### src/rtl/rggen_register_access_sequencer.sv
// Single-outstanding command sequencer: range-checks a bus command, broadcasts it to a register block
// and returns the selected register's response. Optional macro RGGEN_ACCESS_TIMEOUT_EN adds an access timeout.
module rggen_register_access_sequencer #(
    parameter int                         ADDRESS_WIDTH  = 8,
    parameter int                         BUS_WIDTH      = 32,
    parameter int                         REGISTERS      = 1,
    parameter logic [ADDRESS_WIDTH-1:0]   BASE_ADDRESS   = '0,
    parameter int                         BYTE_SIZE      = 256,
    parameter int                         TIMEOUT_CYCLES = 64
) (
    input  logic                           i_clk,
    input  logic                           i_rst,
    input  logic                           i_req_valid,
    output logic                           o_req_ready,
    input  logic [ADDRESS_WIDTH-1:0]       i_req_address,
    input  logic                           i_req_write,
    input  logic [BUS_WIDTH-1:0]           i_req_wdata,
    input  logic [BUS_WIDTH/8-1:0]         i_req_strobe,
    output logic                           o_rsp_valid,
    input  logic                           i_rsp_ready,
    output logic [1:0]                     o_rsp_status,
    output logic [BUS_WIDTH-1:0]           o_rsp_rdata,
    output logic                           o_access_valid,
    output logic [ADDRESS_WIDTH-1:0]       o_access_address,
    output logic                           o_access_write,
    output logic [BUS_WIDTH-1:0]           o_access_data,
    output logic [BUS_WIDTH/8-1:0]         o_access_strobe,
    input  logic [REGISTERS-1:0]           i_reg_active,
    input  logic [REGISTERS-1:0]           i_reg_ready,
    input  logic [2*REGISTERS-1:0]         i_reg_status,
    input  logic [BUS_WIDTH*REGISTERS-1:0] i_reg_value
);
    localparam int AW1 = ADDRESS_WIDTH + 1;

    localparam logic [1:0] IDLE     = 2'd0;
    localparam logic [1:0] ACCESS   = 2'd1;
    localparam logic [1:0] RESPONSE = 2'd2;

    localparam logic [1:0] SLAVE_ERROR  = 2'd2;
    localparam logic [1:0] DECODE_ERROR = 2'd3;

    localparam logic [ADDRESS_WIDTH:0] BASE_EXT = {1'b0, BASE_ADDRESS};
    localparam logic [ADDRESS_WIDTH:0] SIZE_EXT = AW1'(BYTE_SIZE);

    logic [1:0]             state;
    logic [ADDRESS_WIDTH:0] addr_ext;
    logic [ADDRESS_WIDTH:0] offset;
    logic                   in_range;
    logic [REGISTERS-1:0]   sel;
    logic                   hit;
    logic                   none_active;
    logic [1:0]             sel_status;
    logic [BUS_WIDTH-1:0]   sel_value;
    logic                   timeout_hit;

    // One extra bit so an address below the base borrows out instead of wrapping into range.
    assign addr_ext = {1'b0, i_req_address};
    assign offset   = addr_ext - BASE_EXT;
    assign in_range = (addr_ext >= BASE_EXT) && (offset < SIZE_EXT);

    always_comb begin
        sel        = i_reg_active & i_reg_ready;
        sel_status = '0;
        sel_value  = '0;
        for (int k = 0; k < REGISTERS; k++) begin
            if (sel[k]) begin
                sel_status = sel_status | i_reg_status[2*k+:2];
                sel_value  = sel_value | i_reg_value[BUS_WIDTH*k+:BUS_WIDTH];
            end
        end
    end

    assign hit         = |sel;
    assign none_active = ~|i_reg_active;

`ifdef RGGEN_ACCESS_TIMEOUT_EN
    localparam int CW = $clog2(TIMEOUT_CYCLES + 1);

    logic [CW-1:0] wait_count;

    always_ff @(posedge i_clk) begin
        if (i_rst || (state != ACCESS)) begin
            wait_count <= '0;
        end else if (!hit) begin
            wait_count <= wait_count + 1'b1;
        end
    end

    // The current cycle is the TIMEOUT_CYCLES-th access cycle without a selected ready.
    assign timeout_hit = (state == ACCESS) && !hit && (wait_count == CW'(TIMEOUT_CYCLES - 1));
`else
    assign timeout_hit = 1'b0;
`endif

    always_ff @(posedge i_clk) begin
        if (i_rst) begin
            state            <= IDLE;
            o_access_address <= '0;
            o_access_write   <= 1'b0;
            o_access_data    <= '0;
            o_access_strobe  <= '0;
            o_rsp_status     <= '0;
            o_rsp_rdata      <= '0;
        end else begin
            case (state)
                IDLE: begin
                    if (i_req_valid) begin
                        if (in_range) begin
                            state            <= ACCESS;
                            o_access_address <= offset[ADDRESS_WIDTH-1:0];
                            o_access_write   <= i_req_write;
                            o_access_data    <= i_req_wdata;
                            o_access_strobe  <= i_req_write ? i_req_strobe : '1;
                        end else begin
                            state        <= RESPONSE;
                            o_rsp_status <= DECODE_ERROR;
                            o_rsp_rdata  <= '0;
                        end
                    end
                end
                ACCESS: begin
                    if (none_active) begin
                        state        <= RESPONSE;
                        o_rsp_status <= DECODE_ERROR;
                        o_rsp_rdata  <= '0;
                    end else if (hit) begin
                        state        <= RESPONSE;
                        o_rsp_status <= sel_status;
                        o_rsp_rdata  <= o_access_write ? '0 : sel_value;
                    end else if (timeout_hit) begin
                        state        <= RESPONSE;
                        o_rsp_status <= SLAVE_ERROR;
                        o_rsp_rdata  <= '0;
                    end
                end
                RESPONSE: begin
                    if (i_rsp_ready) begin
                        state <= IDLE;
                    end
                end
                default: state <= IDLE;
            endcase
        end
    end

    assign o_req_ready    = (state == IDLE);
    assign o_access_valid = (state == ACCESS);
    assign o_rsp_valid    = (state == RESPONSE);

endmodule

### config.mk
export PLATFORM = asap7
export DESIGN_NAME = rggen_register_access_sequencer
export DESIGN_NICKNAME = d
export VERILOG_FILES = /design/src/rtl/rggen_register_access_sequencer.sv
export SDC_FILE = /design/constraint.sdc
export NUM_CORES = 1
export LEC_CHECK = 0
export ABC_AREA = 1
export BUFFER_PORTS_ARGS = -buffer_cell BUFx3_ASAP7_75t_R
export CORE_UTILIZATION = 51
export CORNER = WC
export CTS_CLUSTER_DIAMETER = 5
export CTS_CLUSTER_SIZE = 10
export DETAILED_ROUTE_END_ITERATION = 7
export PLACE_DENSITY = 0.82
export SLEW_MARGIN = 10
export SYNTH_ARGS = -nofsm -noshare
export SYNTH_HDL_FRONTEND = slang
export SYNTH_SLANG_ARGS = --single-unit
### constraint.sdc
# times in ps, capacitances in fF
create_clock -name i_clk -period 390 [get_ports i_clk]
set_input_delay 19.5 -clock i_clk [delete_from_list [all_inputs] [get_ports i_clk]]
set_output_delay 19.5 -clock i_clk [all_outputs]
set_load 1 [all_outputs]
# Yosys cells after proc, flatten, opt, wreduce, memory -nomap -nowiden
# Cells that the tools add are included.
# totals
ff_bits	81
latchBits	0
ramBits	0
mem_bits_ro	0
input_bits	85
elab_cells	38
n_memories	0
# classes
n_addsub	0
n_mul	0
n_div	0
order_cmp	1
eq_ne	6
n_shift	0
n_mux	18
bitwise	1
reduce_logical	5
# ops
op	n
32-bit 2-to-1 mux	5
32-bit case mux with 2 select lines	1
2-bit 2-to-1 mux	9
8-bit by 9-bit < comparator with 1-bit output (second input constant)	1
2-bit case mux with 3 select lines	1
3-bit AND reduction	2
4-bit 2-to-1 mux	1
2-bit inequality test (second input constant)	2
2-bit case mux with 2 select lines	1
4-bit AND reduction	1
3-bit by 2-bit inequality test with 1-bit output (second input constant)	1
2-bit by 1-bit == test with 1-bit output (second input constant)	1
2-bit == test (second input constant)	1
2-bit zero test	1
2-bit by 1-bit inequality test with 1-bit output (second input constant)	1
2-bit nonzero test	1
1-bit bitwise AND	1

# Depth between registers and ports, before layout
# Gate-level depths: netlist (run 1).
# depth
ltp_word	4
mapped_depth	7
depth_no_buf	5

# Worst setup path after synthesis (run 1)
# Ideal clock, no wire load.
# synth_path
kind	flip-flop to flip-flop
from	register state[0]
to	register o_rsp_rdata[10]
arrival_time_ps	311.3
required_time_ps	360.4
path_slack_ps	49.1
stages_incl_launch_ff	7
synth_period_minus_slack_ps	340.9
cell_sequence	DFFHQNx1 > INVx4 > NAND2x1 > AOI21x1 > BUFx6f > OAI21x1 > NOR2x2
# synth_between
elab_chain_len	3
# synth_lines
item	line_no	text
start: declaration	45	logic [1:0] state;
start signal: assignment	97	state <= IDLE;
start signal: assignment	109	state <= ACCESS;
start signal: assignment	115	state <= RESPONSE;
2-bit by 1-bit == test with 1-bit output / 2-bit zero test (equally long branches)	105	case (state)
3-bit by 2-bit inequality test with 1-bit output (no source line) (tied with other cells)	-	
4-bit AND reduction (no source line)	-	
end signal: assignment	129	o_rsp_rdata <= o_access_write ? '0 : sel_value;
end: declaration	22	output logic [BUS_WIDTH-1:0] o_rsp_rdata,
# Several ways; a longest one is shown, not always the timed one.
# A chain may end at the register's enable or synchronous reset.

# Worst setup path after layout (run 1)
# layout_path
from	register state[1]
to	register o_access_write
# layout_between
elab_chain_len	2
# layout_lines
item	line_no	text
2-bit zero test	105	
3-bit AND reduction (no source line)	-	
end signal: assignment	111	o_access_write <= i_req_write;
end: declaration	25	output logic o_access_write,
# No other way between the ends.

==> results of run 1 <==
-- report_power, final --
group	switching, uW	internal, uW	total (uW)
Combinational	70.4	73.2	144
Clock	69.5	69.2	139
Sequential	9.74	215	225
Total	150	357	508
-- flip-flops by register name (all words and copies together), names as in the netlist --
name              cells
state                 2
o_access_data        32
o_rsp_rdata          32
o_rsp_status          2
o_access_strobe       4
o_access_address      8
o_access_write        1
-- worst max-delay path, delay by kind of cell (launching register included) --
kind	cells	cell delay, ps
flip-flops	1	130
buffers and inverters	2	90
AO/OA/AOI/OAI	1	21
AND/OR/NAND/NOR	3	112
-- routing by layer --
metal	track usage, %	part of all wire [%]	vias up
M7	0	0	-
M3	24.0	51	318
M2	21.5	32	2585
M4	3.79	9.7	102
M1	-	-	2066
M6	0	0	0
M5	6.04	7.5	2
-- final cells by class --
type                       count  share of cell area, %
timing repair buffer         336                   31.5
sequential                    81                   26.9
tap                           78                   2.59
clock buffer                  12                   1.91
multi-input combinational    274                   32.1
inverter                      87                   4.48
clock inverter                 4                  0.415
-- cell families (layout without fill, tap and decap cells) --
logic type             after synthesis  count (layout)  share of synthesized area, %
AO/OA/AOI/OAI                      123             123                          23.9
buffers and inverters              118             439                          12.6
flip-flops                          81              81                          39.8
AND/OR/NAND/NOR                    151             151                          23.6
-- metrics by stage --
step / hold slack [ps] / cells / total power (uW)
finish: 5.78 / 872 / 508
global route: 0.588 / 872 / 524
CTS: 0.736 / 861 / 506
detailed placement: 52.4 / 705 / 355
global placement: 52.8 / 705 / 353
floorplan: 10.8 / 473 / 308
-- cell usage after synthesis --
cell type	count	share of area [%]
AND2x4	1	0.25
BUFx6f	12	2.9
AND3x1	2	0.29
BUFx3	10	1.5
INVx1	85	6.3
AND4x1	2	0.34
OAI21x1	75	15
NOR2x1	99	15
NAND2x2	1	0.25
NOR2x2	10	2.5
AOI21x1	42	8.3
BUFx2	4	0.49
DFFHQNx1	81	40
INVx4	2	0.29
NAND3x1	1	0.27
OA21x2	2	0.34
NAND2x1	35	5.2
BUFx5	4	0.79
AO21x1	4	0.59
BUFx10	1	0.34
-- repair_timing --
action                                  4_1_cts  5_1_grt
gates resized for setup                       0        1
endpoints found under the setup margin        0        1
hold endpoints to repair                     81       11
hold buffers                                140       11
setup buffers                                 0        0
-- final timing paths --
kind / endpoint / slack [ps] / depth (start not counted)
hold reg to reg: o_access_address[1]$_SDFFE_PP0P_ / 77 / 1
hold / removal: o_access_data[16]$_SDFFE_PP0P_ / 6 / 5
setup / recovery: o_access_write$_SDFFE_PP0P_ / 12 / 6
setup reg to reg: o_access_write$_SDFFE_PP0P_ / 12 / 6
==> flow_metrics.tcl, run 1 <==
set metrics [dict create \
    grt_usage_pct 11.3 \
    slew_violations 0 \
    leakage_uw 1.16 \
    drt_wl_total_um 1480 \
    hold_viol_final 0 \
    grt_max_degree 29 \
    startpoint "state[1]$_SDFFE_PP0P_" \
    setup_tns_ps 0 \
    crit_required_ps 466 \
    gp_congestion 0.532 \
    die-area_sq_um 163 \
    utilization_pct 77.6 \
    grt_pass1_wl_um 2380 \
    multiInputGateArea_sq_um 28.2 \
    cts_made_buffers 9 \
    insertion_delay_ps 94 \
    synth_seq_area_share_pct 39.8 \
    final_common_cell "BUFx3" \
    clk_path_buf_depth 2 \
    fill_cells 500 \
    slew_headroom_pct 63.5 \
    min_from "i_req_wdata[16]" \
    design_area_sq_um 87.8 \
    rsz0062_at_grt "no" \
    ys_warn_count 1 \
    grt_overflow 0 \
    cap_viol_max_count 0 \
    syn2layout_area_growth_pct 48.0 \
    post-place-ws_ps 44.5 \
    critPathLaunchType "flip-flop" \
    synth_area_sq_um 59.3 \
    drt_iter0_drc 34 \
    crit_chain "AND2x4 > NAND2x2 > BUFx6f > NAND2x1 > AOI21x1 > BUFx2" \
    die_h_um 12.8 \
    powerDensity_mw_per_mm2 5790 \
    fin_nets 874 \
    die_x_um 12.8 \
    synth_area_per_cell_sq_um 0.125 \
    htree_levels 3 \
    io_pins 167 \
    wl_per_cell_um 1.70 \
    cp_max_fo 22 \
    drive_gt1_share_pct 46.7 \
    syn-num-nets 558 \
    hpwlAfterDp_um 976 \
    first_pass_iters 4 \
    synth_cell_types 20 \
    antenna_cells 0 \
    grt_pass1_vias 5099 \
    hold_class "primary input to flip-flop" \
    postRouteAntennaNets 0 \
    dr_wl_m3_um 750 \
    min_period_over_period_pct 96.8 \
    cts_tree "built" \
    via_count 5073 \
    initial_core_util_pct 52.4 \
    crit_arrival_ps 453 \
    wl_m4_um 143 \
    viasPerCell 5.82 \
    outcome "complete, no violations" \
    peakVddDrop_mv 3.55 \
    synthCells 473 \
    crit_type "flip-flop to flip-flop" \
    core-area_sq_um 113 \
    crit_path_end_kind "flip-flop" \
    period_minus_slack_ps 378 \
    wl_m2_um 475 \
    seqCellArea_sq_um 23.6 \
    rows 39 \
    r2r-start "state[1]$_SDFFE_PP0P_" \
    dpl_cell_area_sq_um 74.7 \
    cts-root-buf "BUFx4" \
    fin_skew_ps 7.29 \
    clk_pin_slew_ps 42 \
    cp_slowest_cell "DFFHQNx2" \
    fin_ws_ps 12.4 \
    io_buffers 166 \
    critPathMaxStageDelay_ps 130 \
    final_cell_mix "BUFx3 (168), BUFx2 (157), NOR2x1 (99), INVx1 (84), DFFHQNx1 (79)" \
    ys_ff_latch 81 \
    drcViolationCount 0 \
    final-setup-viol-count 0 \
    clock-sinks 81 \
    max_freq_mhz 2650 \
    worst_pin_slew_ps 117 \
]
Power figures use the tool's default switching activity.
==> run 2: changes to the inputs <==
--- a/config.mk
+++ b/config.mk
@@ -6,7 +6,7 @@
 export NUM_CORES = 1
 export LEC_CHECK = 0
 export ABC_AREA = 1
-export BUFFER_PORTS_ARGS = -buffer_cell BUFx3_ASAP7_75t_R
+export BUFFER_PORTS_ARGS = -buffer_cell BUFx2_ASAP7_75t_R
 export CORE_UTILIZATION = 51
 export CORNER = WC
 export CTS_CLUSTER_DIAMETER = 5
==> run 2 against run 1 <==
Effect of this change: clock skew fell by 2.1 ps; sequential power barely moved; clock power fell by 6%; total power fell by 4.9%; flip-flop and latch count did not move; first-iteration DRC count rose by 8.8%; design area fell by 4.7%; critical endpoint unchanged; largest power group unchanged.
==> flow_metrics.tcl, run 2 (synthesis results as in run 1) <==
set metrics [dict create \
    p_int_uw 339 \
    grt_overflow 0 \
    largestRegisters "o_access_data (32), o_rsp_rdata (32), o_access_address (8)" \
    grt_pass1_wl_um 2240 \
    final_common_cell "BUFx2" \
    io_pins 167 \
    postRouteAntennaNets 0 \
    utilization_pct 73.9 \
    fill_cells 511 \
    power_frac_comb_pct 26.7 \
    core-area_sq_um 113 \
    rsz0062_at_grt "no" \
    switching_power_uw 144 \
    crit_type "flip-flop to flip-flop" \
    crit_arrival_ps 444 \
    worst_pin_slew_ps 120 \
    slew_headroom_pct 62.6 \
    hold_viol_final 0 \
    wl_per_cell_um 1.60 \
    antenna_cells 0 \
    slew_violations 0 \
    critPathLaunchType "flip-flop" \
    clk_path_buf_depth 2 \
    syn2layout_area_growth_pct 41.1 \
    cts_made_buffers 9 \
    powerDensity_mw_per_mm2 5780 \
    leakage_uw 1.03 \
    fin_skew_ps 5.19 \
    first_pass_iters 3 \
    final_cell_mix "BUFx2 (307), NOR2x1 (99), INVx1 (84), DFFHQNx1 (80), OAI21x1 (75)" \
    p_clk_share_pct 26.8 \
    clock-sinks 81 \
    fin_nets 855 \
    cts.repair.resized 0 \
    htree_levels 3 \
    cap_viol_max_count 0 \
    die_h_um 12.8 \
    grt_pass1_vias 4980 \
    seq_power_share_pct 46.5 \
    die-area_sq_um 163 \
    max_freq_mhz 2710 \
    final-setup-viol-count 0 \
    hold_class "primary input to flip-flop" \
    cts_tree "built" \
    peakVddDrop_mv 3.39 \
    r2r-start "state[1]$_SDFFE_PP0P_" \
    die_x_um 12.8 \
    gp_congestion 0.532 \
    drcViolationCount 0 \
    crit_path_end_kind "flip-flop" \
    min_period_over_period_pct 94.7 \
    grt_usage_pct 10.5 \
    drt_iter0_drc 37 \
    cp_max_fo 17 \
    via_count 4832 \
    p_sw_share_pct 29.7 \
    drt_wl_total_um 1360 \
    drive_gt1_share_pct 45.3 \
    startpoint "state[1]$_SDFFE_PP0P_" \
    period_minus_slack_ps 369 \
    setup_tns_ps 0 \
    cts-root-buf "BUFx4" \
    crit_required_ps 465 \
    outcome "complete, no violations" \
    rows 39 \
    grt_max_degree 33 \
    io_buffers 166 \
    viasPerCell 5.66 \
    clk_pin_slew_ps 39 \
    initial_core_util_pct 52.4 \
    hpwlAfterDp_um 931 \
    min_from "i_req_wdata[21]" \
    insertion_delay_ps 92 \
    post-cts-setup-buffer-count 0 \
]
run 2: cell types whose count changed in the layout (fill, tap and decap cells not counted), sizes merged:
cell / before / now
BUF: 348 / 330
INV: 91 / 90
run 2: path summary, 6_finish.rpt:
check / to / slack [ps] / cells after the start
worst min-delay path: o_access_data[21]$_SDFFE_PP0P_ / 5 / 5
worst max register to register: o_access_write$_SDFFE_PP0P_ / 21 / 6
worst min register to register: o_access_data[1]$_SDFFE_PP0P_ / 77 / 1
worst max-delay path: o_access_write$_SDFFE_PP0P_ / 21 / 6
run 2: power groups by stage:
stage	registers, uW	logic (uW)	clock network [uW]
2_1_floorplan	231	77.1	0
3_3_place_gp	232	109	0
3_5_place_dp	232	110	0
4_1_cts	225	128	131
5_1_grt	226	136	137
6_report	225	129	130
run 2: per-layer routing:
| layer | wire length (um) | global-route usage, % | share of wire [%] | vias up |
|---|---|---|---|---|
| M1 | - | - | - | 2028 |
| M2 | 460 | 21.2 | 34 | 2408 |
| M3 | 673 | 21.6 | 49 | 291 |
| M4 | 130 | 3.30 | 9.5 | 105 |
| M5 | 99 | 5.44 | 7.3 | 0 |
| M6 | 0 | 0 | 0 | 0 |
| M7 | 0 | 0 | 0 | - |
run 2: repair_timing:
action	CTS	global route
hold buffers	135	0
setup endpoints to repair	0	0
endpoints found under the hold margin	81	0
run 2: final cells by class:
class / instances / area (sq um) / area share, %
multi-input combinational: 274 / 28.2 / 33.7
timing repair buffer: 317 / 23.8 / 28.4
sequential: 81 / 23.6 / 28.2
inverter: 87 / 3.94 / 4.70
tap: 78 / 2.27 / 2.72
clock buffer: 13 / 1.62 / 1.93
clock inverter: 3 / 0.248 / 0.296
run 2: critical path, cell delays in order (launching register included):
cell      delay, ps
DFFHQNx1        127
AND2x4           56
NAND2x2          24
BUFx3            65
NAND2x1          27
AOI21x1          21
BUFx2            30
run 2: metrics by stage:
step,hold slack [ps],area (sq um),std cells,total power (uW),worst slack (ps)
2_1_floorplan,10.8,59.3,473,308,49.1
3_3_place_gp,56.7,72.0,702,341,49.6
5_1_grt,2.21,83.7,853,498,9.41
6_report,4.95,83.7,853,483,20.7
3_5_place_dp,57.6,72.0,702,343,46.4
4_1_cts,2.61,83.7,853,484,19.9
